## src/rtl/health_pkg.sv

```systemverilog
// Shared types and helpers for the player-health game logic.
package health_pkg;

  localparam int unsigned MAX_LIVES = 3;

  typedef enum logic [1:0] {
    IDLE   = 2'd0,
    ALIVE  = 2'd1,
    INVULN = 2'd2,
    DEAD   = 2'd3
  } health_state_t;

  // Life count to per-icon thermometer enable (bit i lights icon i).
  function automatic logic [2:0] lives_to_therm(input logic [1:0] lives);
    logic [2:0] therm;
    case (lives)
      2'd0:    therm = 3'b000;
      2'd1:    therm = 3'b001;
      2'd2:    therm = 3'b011;
      default: therm = 3'b111;
    endcase
    return therm;
  endfunction

endpackage

```

## src/rtl/health_ctrl_frame_tick.sv

```systemverilog
// Frame tick generator: one-cycle pulse on each rising edge of vblnk.
module frame_tick (
  input  logic clk,
  input  logic rst,
  input  logic vblnk,
  output logic tick
);

  logic r_vblnk;

  // vblnk history for edge detection
  always_ff @(posedge clk) begin
    if (rst) r_vblnk <= 1'b0;
    else     r_vblnk <= vblnk;
  end

  assign tick = vblnk & ~r_vblnk;

endmodule

```

## src/rtl/health_ctrl.sv

```systemverilog
// Player health controller: lives, post-hit invulnerability with icon blink, game over.
module health_ctrl
  import health_pkg::*;
#(
  parameter int unsigned LIVES         = 3,
  parameter int unsigned INVULN_FRAMES = 120,
  parameter int unsigned BLINK_FRAMES  = 8
) (
  input  logic       clk,
  input  logic       rst,
  input  logic       start_game,
  input  logic       hit,
  input  logic       heal,
  input  logic       vblnk,
  output logic [2:0] health_en,
  output logic       en,
  output logic [1:0] lives,
  output logic       game_over
);

  localparam int unsigned FCW = $clog2(INVULN_FRAMES + 1);
  localparam int unsigned BCW = $clog2(BLINK_FRAMES + 1);

  localparam logic [FCW-1:0] FRAME_LOAD = FCW'(INVULN_FRAMES);
  localparam logic [FCW-1:0] FRAME_ONE  = FCW'(1);
  localparam logic [BCW-1:0] BLINK_LOAD = BCW'(BLINK_FRAMES);
  localparam logic [BCW-1:0] BLINK_ONE  = BCW'(1);
  localparam logic [1:0]     LIVES_LOAD = 2'(LIVES);
  localparam logic [1:0]     LIVES_MAX  = 2'(MAX_LIVES);

  health_state_t  r_state,     w_state;
  logic [1:0]     r_lives,     w_lives;
  logic [2:0]     r_health_en, w_health_en;
  logic           r_en,        w_en;
  logic           r_game_over, w_game_over;
  logic [FCW-1:0] r_frame_cnt, w_frame_cnt;
  logic [BCW-1:0] r_blink_cnt, w_blink_cnt;
  logic           w_tick;

  frame_tick u_frame_tick (
    .clk   (clk),
    .rst   (rst),
    .vblnk (vblnk),
    .tick  (w_tick)
  );

  // Next-state and next-output decode
  always_comb begin
    w_state     = r_state;
    w_lives     = r_lives;
    w_en        = r_en;
    w_game_over = r_game_over;
    w_frame_cnt = r_frame_cnt;
    w_blink_cnt = r_blink_cnt;

    case (r_state)
      IDLE: begin
        w_lives     = 2'd0;
        w_en        = 1'b0;
        w_game_over = 1'b0;
        w_frame_cnt = '0;
        w_blink_cnt = '0;
        if (start_game) begin
          w_state = ALIVE;
          w_lives = LIVES_LOAD;
          w_en    = 1'b1;
        end
      end

      ALIVE: begin
        if (!start_game) begin
          w_state = IDLE;
          w_lives = 2'd0;
          w_en    = 1'b0;
        end else if (hit) begin
          // hit outranks heal; a coincident tick is dropped
          if (r_lives > 2'd1) begin
            w_state     = INVULN;
            w_lives     = r_lives - 2'd1;
            w_en        = 1'b0;
            w_frame_cnt = FRAME_LOAD;
            w_blink_cnt = BLINK_LOAD;
          end else begin
            w_state     = DEAD;
            w_lives     = 2'd0;
            w_en        = 1'b1;
            w_game_over = 1'b1;
          end
        end else if (heal && (r_lives < LIVES_MAX)) begin
          w_lives = r_lives + 2'd1;
        end
      end

      INVULN: begin
        if (!start_game) begin
          w_state     = IDLE;
          w_lives     = 2'd0;
          w_en        = 1'b0;
          w_frame_cnt = '0;
          w_blink_cnt = '0;
        end else begin
          if (heal && (r_lives < LIVES_MAX)) w_lives = r_lives + 2'd1;
          if (w_tick) begin
            if (r_frame_cnt == FRAME_ONE) begin
              w_state     = ALIVE;
              w_en        = 1'b1;
              w_frame_cnt = '0;
              w_blink_cnt = '0;
            end else begin
              w_frame_cnt = r_frame_cnt - FRAME_ONE;
              // counter would hit zero on this tick: reload and flip instead
              if (r_blink_cnt == BLINK_ONE) begin
                w_blink_cnt = BLINK_LOAD;
                w_en        = ~r_en;
              end else begin
                w_blink_cnt = r_blink_cnt - BLINK_ONE;
              end
            end
          end
        end
      end

      DEAD: begin
        w_lives     = 2'd0;
        w_en        = 1'b1;
        w_game_over = 1'b1;
        if (!start_game) begin
          w_state     = IDLE;
          w_en        = 1'b0;
          w_game_over = 1'b0;
        end
      end

      default: begin
        w_state = IDLE;
      end
    endcase

    w_health_en = (w_state == DEAD) ? 3'b000 : lives_to_therm(w_lives);
  end

  // State and registered outputs
  always_ff @(posedge clk) begin
    if (rst) begin
      r_state     <= IDLE;
      r_lives     <= 2'd0;
      r_health_en <= 3'b000;
      r_en        <= 1'b0;
      r_game_over <= 1'b0;
      r_frame_cnt <= '0;
      r_blink_cnt <= '0;
    end else begin
      r_state     <= w_state;
      r_lives     <= w_lives;
      r_health_en <= w_health_en;
      r_en        <= w_en;
      r_game_over <= w_game_over;
      r_frame_cnt <= w_frame_cnt;
      r_blink_cnt <= w_blink_cnt;
    end
  end

  assign health_en = r_health_en;
  assign en        = r_en;
  assign lives     = r_lives;
  assign game_over = r_game_over;

endmodule

```

## config.mk

```make
export PLATFORM = asap7
export DESIGN_NAME = health_ctrl
export DESIGN_NICKNAME = d
export VERILOG_FILES = /design/src/rtl/health_pkg.sv /design/src/rtl/health_ctrl_frame_tick.sv /design/src/rtl/health_ctrl.sv
export SDC_FILE = /design/constraint.sdc
export NUM_CORES = 1
export LEC_CHECK = 0
export BUFFER_PORTS_ARGS = -buffer_cell BUFx2_ASAP7_75t_R
export CAP_MARGIN = 20
export CORE_MARGIN = 1
export CORE_UTILIZATION = 55
export CORNER = BC
export CTS_CLUSTER_DIAMETER = 10
export DETAILED_ROUTE_END_ITERATION = 12
export PLACE_DENSITY = 0.77
export SLEW_MARGIN = 40
export SYNTH_ARGS = -nofsm -noshare
export SYNTH_HDL_FRONTEND = slang
export SYNTH_SLANG_ARGS = --single-unit
```

## constraint.sdc

```tcl
# times in ps, capacitances in fF
create_clock -name clk -period 220 [get_ports clk]
set_input_delay 22 -clock clk [delete_from_list [all_inputs] [get_ports clk]]
set_output_delay 22 -clock clk [all_outputs]
set_load 5 [all_outputs]
```

# Word-level counts from Yosys, hierarchy flattened
# Index checks and enable logic that the tools add are counted.
# word_totals
regBits	21
out_inout_bits	7
elab_cells	87
# op_classes
add_sub_neg	4
n_lt_le_gt_ge	2
n_eq_ne	15
muxes	45
bitwise_logic	3
n_reduce_logical	10
# op_table
op	n
$mux W7	6
$mux W4	7
$mux W2	13
$pmux W7 S3	1
$pmux W2 S4	2
$mux W1	12
$pmux W4 S3	1
$pmux W3 S3	1
$eq A2 B2 Y1 const B	4
$ne A2 B2 Y1 const B	4
$eq A7 B1 Y1 const B	1
$sub A7 B1 Y7 const B	1
$pmux W1 S3	2
$reduce_bool A3 Y1	2
$reduce_and A5 Y1	1
$eq A2 B1 Y1 const B	2
$eq A4 B1 Y1 const B	1
$logic_not A2 Y1	2
$ne A4 B4 Y1 const B	1
$reduce_and A4 Y1	1
$reduce_or A2 Y1	2
$sub A4 B1 Y4 const B	1
$ne A3 B2 Y1 const B	1
$ne A3 B3 Y1 const B	1
other kinds (8)	9

# Longest topological paths before layout
# Gate-level depths: netlist (run 1).
# depth
ltp_word	8
depth_mapped	7
ltp_nobuf	5

# Hierarchy
# A second synthesis (run 1) with hierarchy kept.
# hier_totals
hier_cells	147
area_unflattened_um2	18.823
# by_module_without_submodules
module	n_inst	cells_each	area_each_um2	seq_area_each_um2
health_ctrl	1	143	18.181	5.832
frame_tick	1	4	0.642	0.292

# Worst setup path before layout (run 1)
# No wires, ideal clock.
# synth_path
path_type	register to register
startpoint	register r_frame_cnt[3]
endpoint	register r_frame_cnt[4]
setup_ps	9.2
arrival_time_ps	160.2
slack_ps	50.6
path_stages_with_launch	6
synth_period_minus_slack_ps	169.4
path_cell_list	DFFHQNx1 > AND3x1 > AND5x2 > NOR2x2 > AO21x1 > AO32x1
# synth_via
elab_chain_len	5
elab_cells_between_ends	6
# synth_rtl
item	line	rtl
start, declared	health_ctrl.sv:36	logic [FCW-1:0] r_frame_cnt, w_frame_cnt;
start signal, assigned	health_ctrl.sv:158	r_frame_cnt <= w_frame_cnt;
$sub A7 B1 Y7 or $eq A7 B1 Y1 (tied branches)	health_ctrl.sv:110, health_ctrl.sv:104	
$mux W7 (*)	health_ctrl.sv:104	if (r_frame_cnt == FRAME_ONE) begin
$mux W7 (*)	health_ctrl.sv:103	if (w_tick) begin
$mux W7 (*)	health_ctrl.sv:95	if (!start_game) begin
$pmux W7 S3 (*)	health_ctrl.sv:56	case (r_state)
# Every way passes the cells marked *; elsewhere a longest branch is shown, timed or not. The select of a mux whose other input is x is not followed.
# A chain may end at the register's enable or synchronous reset.

# Worst setup path in the final report (run 1)
# layout_path
startpoint	register r_state[1]
endpoint	register r_frame_cnt[4]
# layout_via
elab_chain_len	3
elab_cells_between_ends	10
# layout_rtl
item	line	rtl
start, declared	health_ctrl.sv:31	health_state_t r_state, w_state;
start signal, assigned	health_ctrl.sv:153	r_state <= w_state;
$eq A2 B2 Y1, or another cell as far along	health_ctrl.sv:56	
$ne A3 B2 Y1 (no line), or another cell as far along	--	
$reduce_and A5 Y1 (no line)	--	
# Several ways; a longest one is shown, not always the timed one.

==> flow_summary_export.csv, run 1 <==
group,metric,value,unit
run_status,outcome,"finished, final reports clean",
floorplan,row_count,20,
setup_path,timing.rr.start,"r_state[1]",
clock_network,clk_pin_slew,26,ps
cells_and_area,final_area,20.2,um2
yosys,synth_area_per_cell,0.128,um2
route,drc_errors,0,
route,dr_total_vias,1254,
yosys,syn_inst,142,
floorplan,die_y,7.74,um
hold_path,hp-class,"in -> reg",
clock_network,cts.sinks,21,
sta,tns,0,ps
clock_network,cts_tree,"done",
route,drt-pass1-iter-count,4,
sta,setup_viol,0,
sta,period_share,89.5,%
route,wl_per_cell,1.54,um
power,p_per_area,16000,nW/um2
grt,grt_max_degree,15,
yosys,synthTopCellsByArea,"DFFHQNx1, AO21x1, NAND2x1, AND2x2, OR3x1",
grt,grt_pass1_vias,1214,
floorplan,die_w,7.74,um
yosys,synth_top_cell_by_area,"DFFHQNx1",
power,p_leak,0.0119,uW
yosys,syn-num-nets,148,
sta,worst_pin_slew,71.8,ps
setup_path,path_class,"reg -> reg",
yosys,synth_cell_types,30,
setup_path,critPathRequiredTime,249,ps
clock_network,cts_inserted_buffers,3,
sta,rsz0062_at_grt,"false",
route,final_antenna_net_count,0,
yosys,synthesis.area,18.2,um2
floorplan,coreArea,30.6,um2
floorplan,pin_count,13,
yosys,async_flop_share,0,%
sta,hold_viol_final,0,
floorplan,die_area,60.0,um2
clock_network,cts_resized,0,
sta,timing.hold.ws,9.22,ps
setup_path,endpoint_kind,"flip-flop",
cells_and_area,nFillCells,170,
floorplan,start_util,59.3,%
yosys,synth_common_cells,"DFFHQNx1, AO21x1, INVx1, NAND2x1, AND2x2",
sta,slew_headroom,77.6,%
power,max-vdd-ir-drop,11400,uV
setup_path,cp-endpoint,"r_frame_cnt[4]",
cells_and_area,fin_util,65.9,%
setup_path,cp_max_fo,11,
setup_path,r2r_cells,4,
setup_path,worstSetupStartpointType,"flip-flop",
yosys,synth_most_common_cell,"DFFHQNx1",
sta,finalClockSkew,2.75,ps
cells_and_area,diodes,0,
setup_path,cp.arrival,226,ps
clock_network,root_buffer,"BUFx2",
setup_path,r2r_end,"r_frame_cnt[4]",
route,drt_iter0_drc,63,
yosys,ys.flop_type,"DFFHQNx1",
power,finalPower,322,uW
clock_network,clock_path_buffers,2,
sta,slew_violations,0,
setup_path,crit_start,"r_state[1]",
yosys,ys_warn_count,1,
cells_and_area,drive_gt1_share,32.5,%
yosys,ys_seq_elements,21,
route,drt-total-wl,299,um
clock_network,h-tree-depth,1,
cells_and_area,fin_nets,161,
cells_and_area,area_growth,11.1,%
yosys,yosysSeqAreaShare,33.7,%
place,place_congestion,0.479,
sta,max_freq,5.08,GHz
yosys,synth_top_area_share,33.7,%
route,vias_per_cell,6.46,
place,hpwl,225,um
clock_network,clock_latency,35,ps
run,drv_cap,0,
place,io_buffers,12,
grt,grtUsageTotal,6.38,%
grt,grt_pass1_wl,509,um
setup_path,rrSetupSlack,23,ps
place,place_area,19.6,um2
sta,finalCriticalPeriod,197,ps
grt,grt-ovfl-total,0,
cell families after synthesis:
logic type	share of synthesized area, %
buf+inv	8.19
xor+xnor	1.77
compound gates	30.0
flops	33.7
simple gates	26.3
worst max-delay path, stage by stage, from the launching register on:
cell and delay, ps:
DFFHQNx1 59, OR3x1 47, OAI21x1 46, AO21x1 19, AO32x1 18
power by group:
group | internal, uW | switching, uW
logic | 31.5 | 36.6
clock network | 49.3 | 44.6
registers | 152 | 7.85
total | 233 | 89.1
area by class of cell:
cell class / count / area, um2 / area share, %
multi-input cells: 98 / 10.5 / 52.3
flip-flops and latches: 21 / 6.12 / 30.4
inverters: 16 / 0.758 / 3.76
repair buffers: 15 / 1.12 / 5.57
well taps: 40 / 1.17 / 5.78
clock buffers: 4 / 0.452 / 2.24
cell usage in the layout (no fill, tap or decap), drive strengths merged:
cell type and n:
NOR2 6, AO32 4, AND5 1, AO21 17
AO31 1, OAI21 3, DFFHQN 21, OR4 1
OA21 4, AOI21 6, AOI22 1, XOR2 2
OR3 10, OA211 5, AOI211 3, OR2 1
NAND2 11, AOI221 2, AND3 6, AO221 1
AND4 3, INV 16, BUF 19, AND2 10
registers in the layout, summed over array words and instances, names as in the netlist:
signal	flops
r_frame_cnt	7
r_blink_cnt	4
health_en	3
lives	2
r_state	2
en	1
game_over	1
u_frame_tick.r_vblnk	1
worst min path at each step:
stage	startpoint	end	cells after the start	slack [ps]
CTS	rst	r_state[1]	2	8
global route	rst	r_blink_cnt[1]	2	9
global placement	vblnk	u_frame_tick.r_vblnk	2	40
detailed placement	vblnk	u_frame_tick.r_vblnk	2	40
floorplan	vblnk	u_frame_tick.r_vblnk	1	25
finish	rst	game_over	2	9
stage by stage:
stage               cells  worst slack (ps)
detailed placement    189              20.2
global placement      189              25.9
CTS                   194              22.8
finish                194              23.0
floorplan             142              50.6
global route          194              16.7
per-layer routing:
layer,track usage [%],vias up,routed length [um]
M1,-,524,-
M2,15.2,652,120
M3,12.2,64,142
M4,2.24,14,27
M5,1.43,0,10
M6,0,0,0
M7,0,-,0
timing repair:
action                    CTS  global route
hold buffers                1             0
hold endpoints to repair    1             0
setup buffers               0             0
Note: power is estimated with default switching activity, not from simulation.
==> inputs of run 2 (changes only) <==
Settings changed: CORE_UTILIZATION 55 to 45, PLACE_DENSITY 0.77 to 0.66.
==> flow_summary_export.csv, run 2 (synthesized netlist as in run 1, its figures left out) <==
group,metric,value,unit
route,drt-pass1-iter-count,2,
route,wl_per_cell,1.64,um
clock_network,clock_latency,35,ps
route,drc_errors,0,
floorplan,row_count,23,
place,hpwl,248,um
setup_path,cp.arrival,227,ps
sta,finalCriticalPeriod,200,ps
hold_path,hp-class,"in -> reg",
floorplan,die_area,69.7,um2
clock_network,clk_pin_slew,26,ps
power,finalPower,298,uW
route,vias_per_cell,6.46,
cells_and_area,area_growth,11.2,%
route,drt-total-wl,328,um
floorplan,coreArea,39.2,um2
setup_path,crit_start,"r_state[1]",
cells_and_area,multi_input_area,10.5,um2
floorplan,die_y,8.35,um
place,placedCellCount,195,
grt,grt_pass1_vias,1217,
sta,finalClockSkew,2.29,ps
power,p_per_area,14800,nW/um2
clock_network,clock_path_buffers,2,
hold_path,holdPathStages,2,
clock_network,h-tree-depth,1,
setup_path,timing.rr.start,"r_state[1]",
place,io_buffers,12,
cells_and_area,layout_common_cells,"DFFHQNx1, AO21x1, BUFx2",
clock_network,root_buffer,"BUFx2",
power,max-vdd-ir-drop,3940,uV
cells_and_area,drive_gt1_share,32.5,%
clock_network,cts.sinks,21,
setup_path,path_class,"reg -> reg",
setup_path,critPathRequiredTime,248,ps
sta,worst_pin_slew,72.2,ps
cells_and_area,diodes,0,
sta,max_freq,5.00,GHz
grt,grt-ovfl-total,0,
clock_network,cts_inserted_buffers,3,
cells_and_area,layoutNonFillerInstCount,200,
cells_and_area,top_register,"r_frame_cnt",
hold_path,hp-start,"rst",
sta,hold_viol_final,0,
place,dpl_worst_slack,22.4,ps
sta,tns,0,ps
clock_network,cts_resized,0,
route,final_antenna_net_count,0,
setup_path,cp_max_fo,11,
floorplan,die_w,8.35,um
setup_path,worstSetupStartpointType,"flip-flop",
run,drv_cap,0,
run_status,outcome,"finished, final reports clean",
cells_and_area,largest_reg_flops,7,
sta,slew_violations,0,
sta,fin_ws,20.0,ps
floorplan,pin_count,13,
grt,grtUsageTotal,6.21,%
sta,period_share,90.9,%
floorplan,start_util,46.3,%
grt,grt_max_degree,15,
setup_path,endpoint_kind,"flip-flop",
power,p_leak,0.0117,uW
clock_network,cts_tree,"done",
place,place_congestion,0.500,
cells_and_area,nFillCells,220,
setup_path,r2r_cells,4,
route,drt_iter0_drc,71,
sta,rsz0062_at_grt,"false",
cells_and_area,layout_commonest_cell,"DFFHQNx1",
cells_and_area,fin_nets,161,
sta,timing.hold.ws,9.51,ps
clock_network,postCtsSetupRepairBufs,0,
sta,setup_viol,0,
route,dr_total_vias,1291,
sta,slew_headroom,77.4,%
grt,grt_pass1_wl,550,um
cells_and_area,regArea,6.12,um2
-- run 2: cell types whose count changed in the layout (fill, tap and decap cells not counted) --
cell and change:
BUFx2 +1, BUFx12 -1
-- run 2: worst paths after layout --
kind         slack [ps]        endpoint
max reg2reg          20  r_frame_cnt[4]
min reg2reg          42  r_blink_cnt[3]
min                  10       game_over
max                  20  r_frame_cnt[4]
-- run 2: what timing repair did --
item	in CTS	in global routing
hold buffers	1	0
endpoints found under the setup margin	0	0
endpoints found under the hold margin	1	0
-- run 2: stage by stage --
stage,cell area [um2],util [%]
floorplan,18.2,-
global placement,19.8,50.5
detailed placement,19.8,50.5
CTS,20.2,51.4
global route,20.2,51.4
finish,20.2,51.4
-- run 2: critical path, cell delays in order (launching register included) --
cell	delay (ps)
DFFHQNx1	60
OR3x1	47
OAI21x1	45
AO21x1	19
AO32x1	18
-- run 2: final cells by class --
class	count	share of cell area, %
clock buffers	4	1.45
inverters	16	3.76
multi-input cells	98	52.2
flip-flops and latches	21	30.3
well taps	46	6.65
repair buffers	15	5.56
-- run 2: layer usage --
layer  vias to the layer above  global-route usage, %  routed length (um)
M2                         697                   14.5                 137
M4                          10                   1.63                  20
M6                           0                      0                   0
M3                          60                   12.4                 163
M5                           0                   1.59                   7
M7                           -                      0                   0
M1                         524                      -                   -
-- run 2: power breakdown --
group | internal [uW] | switching (uW)
Combinational | 31.5 | 36.9
Sequential | 152 | 7.85
Clock | 24.4 | 45.2
==> inputs of run 3 (changes only) <==
Clock period 220 ps to 240 ps, I/O delays scaled along.
==> flow_summary_export.csv, run 3 (synthesized netlist as in run 1, its figures left out) <==
group,metric,value,unit
setup_path,cp.arrival,226,ps
setup_path,worstSetupStartpointType,"flip-flop",
setup_path,r2r_end,"r_frame_cnt[4]",
sta,rsz0062_at_grt,"false",
route,drt-pass1-iter-count,3,
clock_network,cts_inserted_buffers,3,
route,drc_errors,0,
floorplan,pin_count,13,
cells_and_area,layoutNonFillerInstCount,199,
clock_network,cts.sinks,21,
setup_path,endpoint_kind,"flip-flop",
grt,grt_pass1_vias,1200,
sta,finalClockSkew,3.05,ps
run,drv_cap,0,
setup_path,r2r_cells,4,
place,io_buffers,12,
clock_network,root_buffer,"BUFx2",
floorplan,die_area,69.7,um2
sta,hold_viol_final,0,
cells_and_area,fin_nets,160,
sta,finalCriticalPeriod,197,ps
clock_network,h-tree-depth,1,
route,final_antenna_net_count,0,
grt,grtUsageTotal,6.07,%
floorplan,start_util,46.3,%
route,wl_m3,153,um
setup_path,rrSetupSlack,43,ps
grt,grt-ovfl-total,0,
place,place_congestion,0.502,
setup_path,critPathRequiredTime,269,ps
power,max-vdd-ir-drop,3760,uV
sta,tns,0,ps
route,dr_wl_m4,27,um
floorplan,row_count,23,
route,wl_m2,125,um
setup_path,crit_start,"r_state[1]",
cells_and_area,layout_commonest_cell,"DFFHQNx1",
place,hpwl,241,um
cells_and_area,top_register,"r_frame_cnt",
hold_path,hp-class,"in -> reg",
sta,slew_violations,0,
clock_network,hold_buffers,0,
sta,period_share,82.0,%
cells_and_area,layout_common_cells,"DFFHQNx1, AO21x1, BUFx2",
floorplan,die_w,8.35,um
clock_network,cts_tree,"done",
cells_and_area,largest_reg_flops,7,
sta,setup_viol,0,
route,dr_total_vias,1267,
setup_path,timing.rr.start,"r_state[1]",
cells_and_area,diodes,0,
sta,worst_pin_slew,71.8,ps
sta,max_freq,5.08,GHz
clock_network,clock_path_buffers,2,
run_status,outcome,"finished, final reports clean",
route,wl_per_cell,1.59,um
cells_and_area,drive_gt1_share,32.0,%
floorplan,die_y,8.35,um
clock_network,cts_resized,0,
route,vias_per_cell,6.37,
power,p_leak,0.0116,uW
route,drt-total-wl,316,um
floorplan,coreArea,39.2,um2
place,placedCellCount,195,
power,p_per_area,13500,nW/um2
grt,grt_pass1_wl,531,um
route,drt_iter0_drc,57,
sta,slew_headroom,77.6,%
setup_path,path_class,"reg -> reg",
setup_path,cp_max_fo,11,
grt,grt_max_degree,15,
clock_network,clock_latency,35,ps
cells_and_area,area_growth,10.8,%
setup_path,cp-endpoint,"r_frame_cnt[4]",
clock_network,clk_pin_slew,24,ps
clock_network,postCtsSetupRepairBufs,0,
run 3: worst min path at each step:
| stage | startpoint | to | slack, ps | cells after the start |
|---|---|---|---|---|
| floorplan | vblnk | u_frame_tick.r_vblnk | 27 | 1 |
| global placement | r_blink_cnt[3] | r_blink_cnt[3] | 40 | 1 |
| detailed placement | r_blink_cnt[3] | r_blink_cnt[3] | 41 | 1 |
| CTS | vblnk | u_frame_tick.r_vblnk | 2 | 2 |
| global route | vblnk | u_frame_tick.r_vblnk | 2 | 2 |
| finish | vblnk | u_frame_tick.r_vblnk | 3 | 2 |
run 3: cell type report:
class	instances	area, um2
Clock buffer	4	0.292
Fill cell	223	19.1
Tap cell	46	1.34
Sequential cell	21	6.12
Timing Repair Buffer	14	1.05
Multi-Input combinational cell	98	10.5
Inverter	16	0.758
run 3: worst max-delay path: stages, from the launching register on:
cell      delay, ps
DFFHQNx1         59
OR3x1            48
OAI21x1          46
AO21x1           19
AO32x1           18
run 3: per-layer routing:
layer / up-vias / global-route usage, % / part of all wire (%)
M1: 522 / - / -
M2: 681 / 13.5 / 40
M3: 53 / 11.8 / 48
M4: 11 / 2.78 / 8.5
M5: 0 / 1.52 / 2.8
M6: 0 / 0 / 0
M7: - / 0 / 0
run 3: report_power, final:
group	internal [uW]	total [uW]	switching, uW
clock network	22.3	61.8	39.5
logic	28.6	62.4	33.8
registers	139	147	7.21
total	190	271	80.5
run 3: through the flow:
step	utilization, %	total power (uW)	instance area (um2)	setup WS (ps)	hold slack, ps
2_1_floorplan	-	205	18.2	70.6	27.0
3_3_place_gp	50.5	214	19.8	45.7	40.4
3_5_place_dp	50.5	214	19.8	41.1	40.5
4_1_cts	51.2	272	20.1	44.4	1.92
5_1_grt	51.2	279	20.1	35.4	1.93
6_report	51.2	271	20.1	43.2	2.58
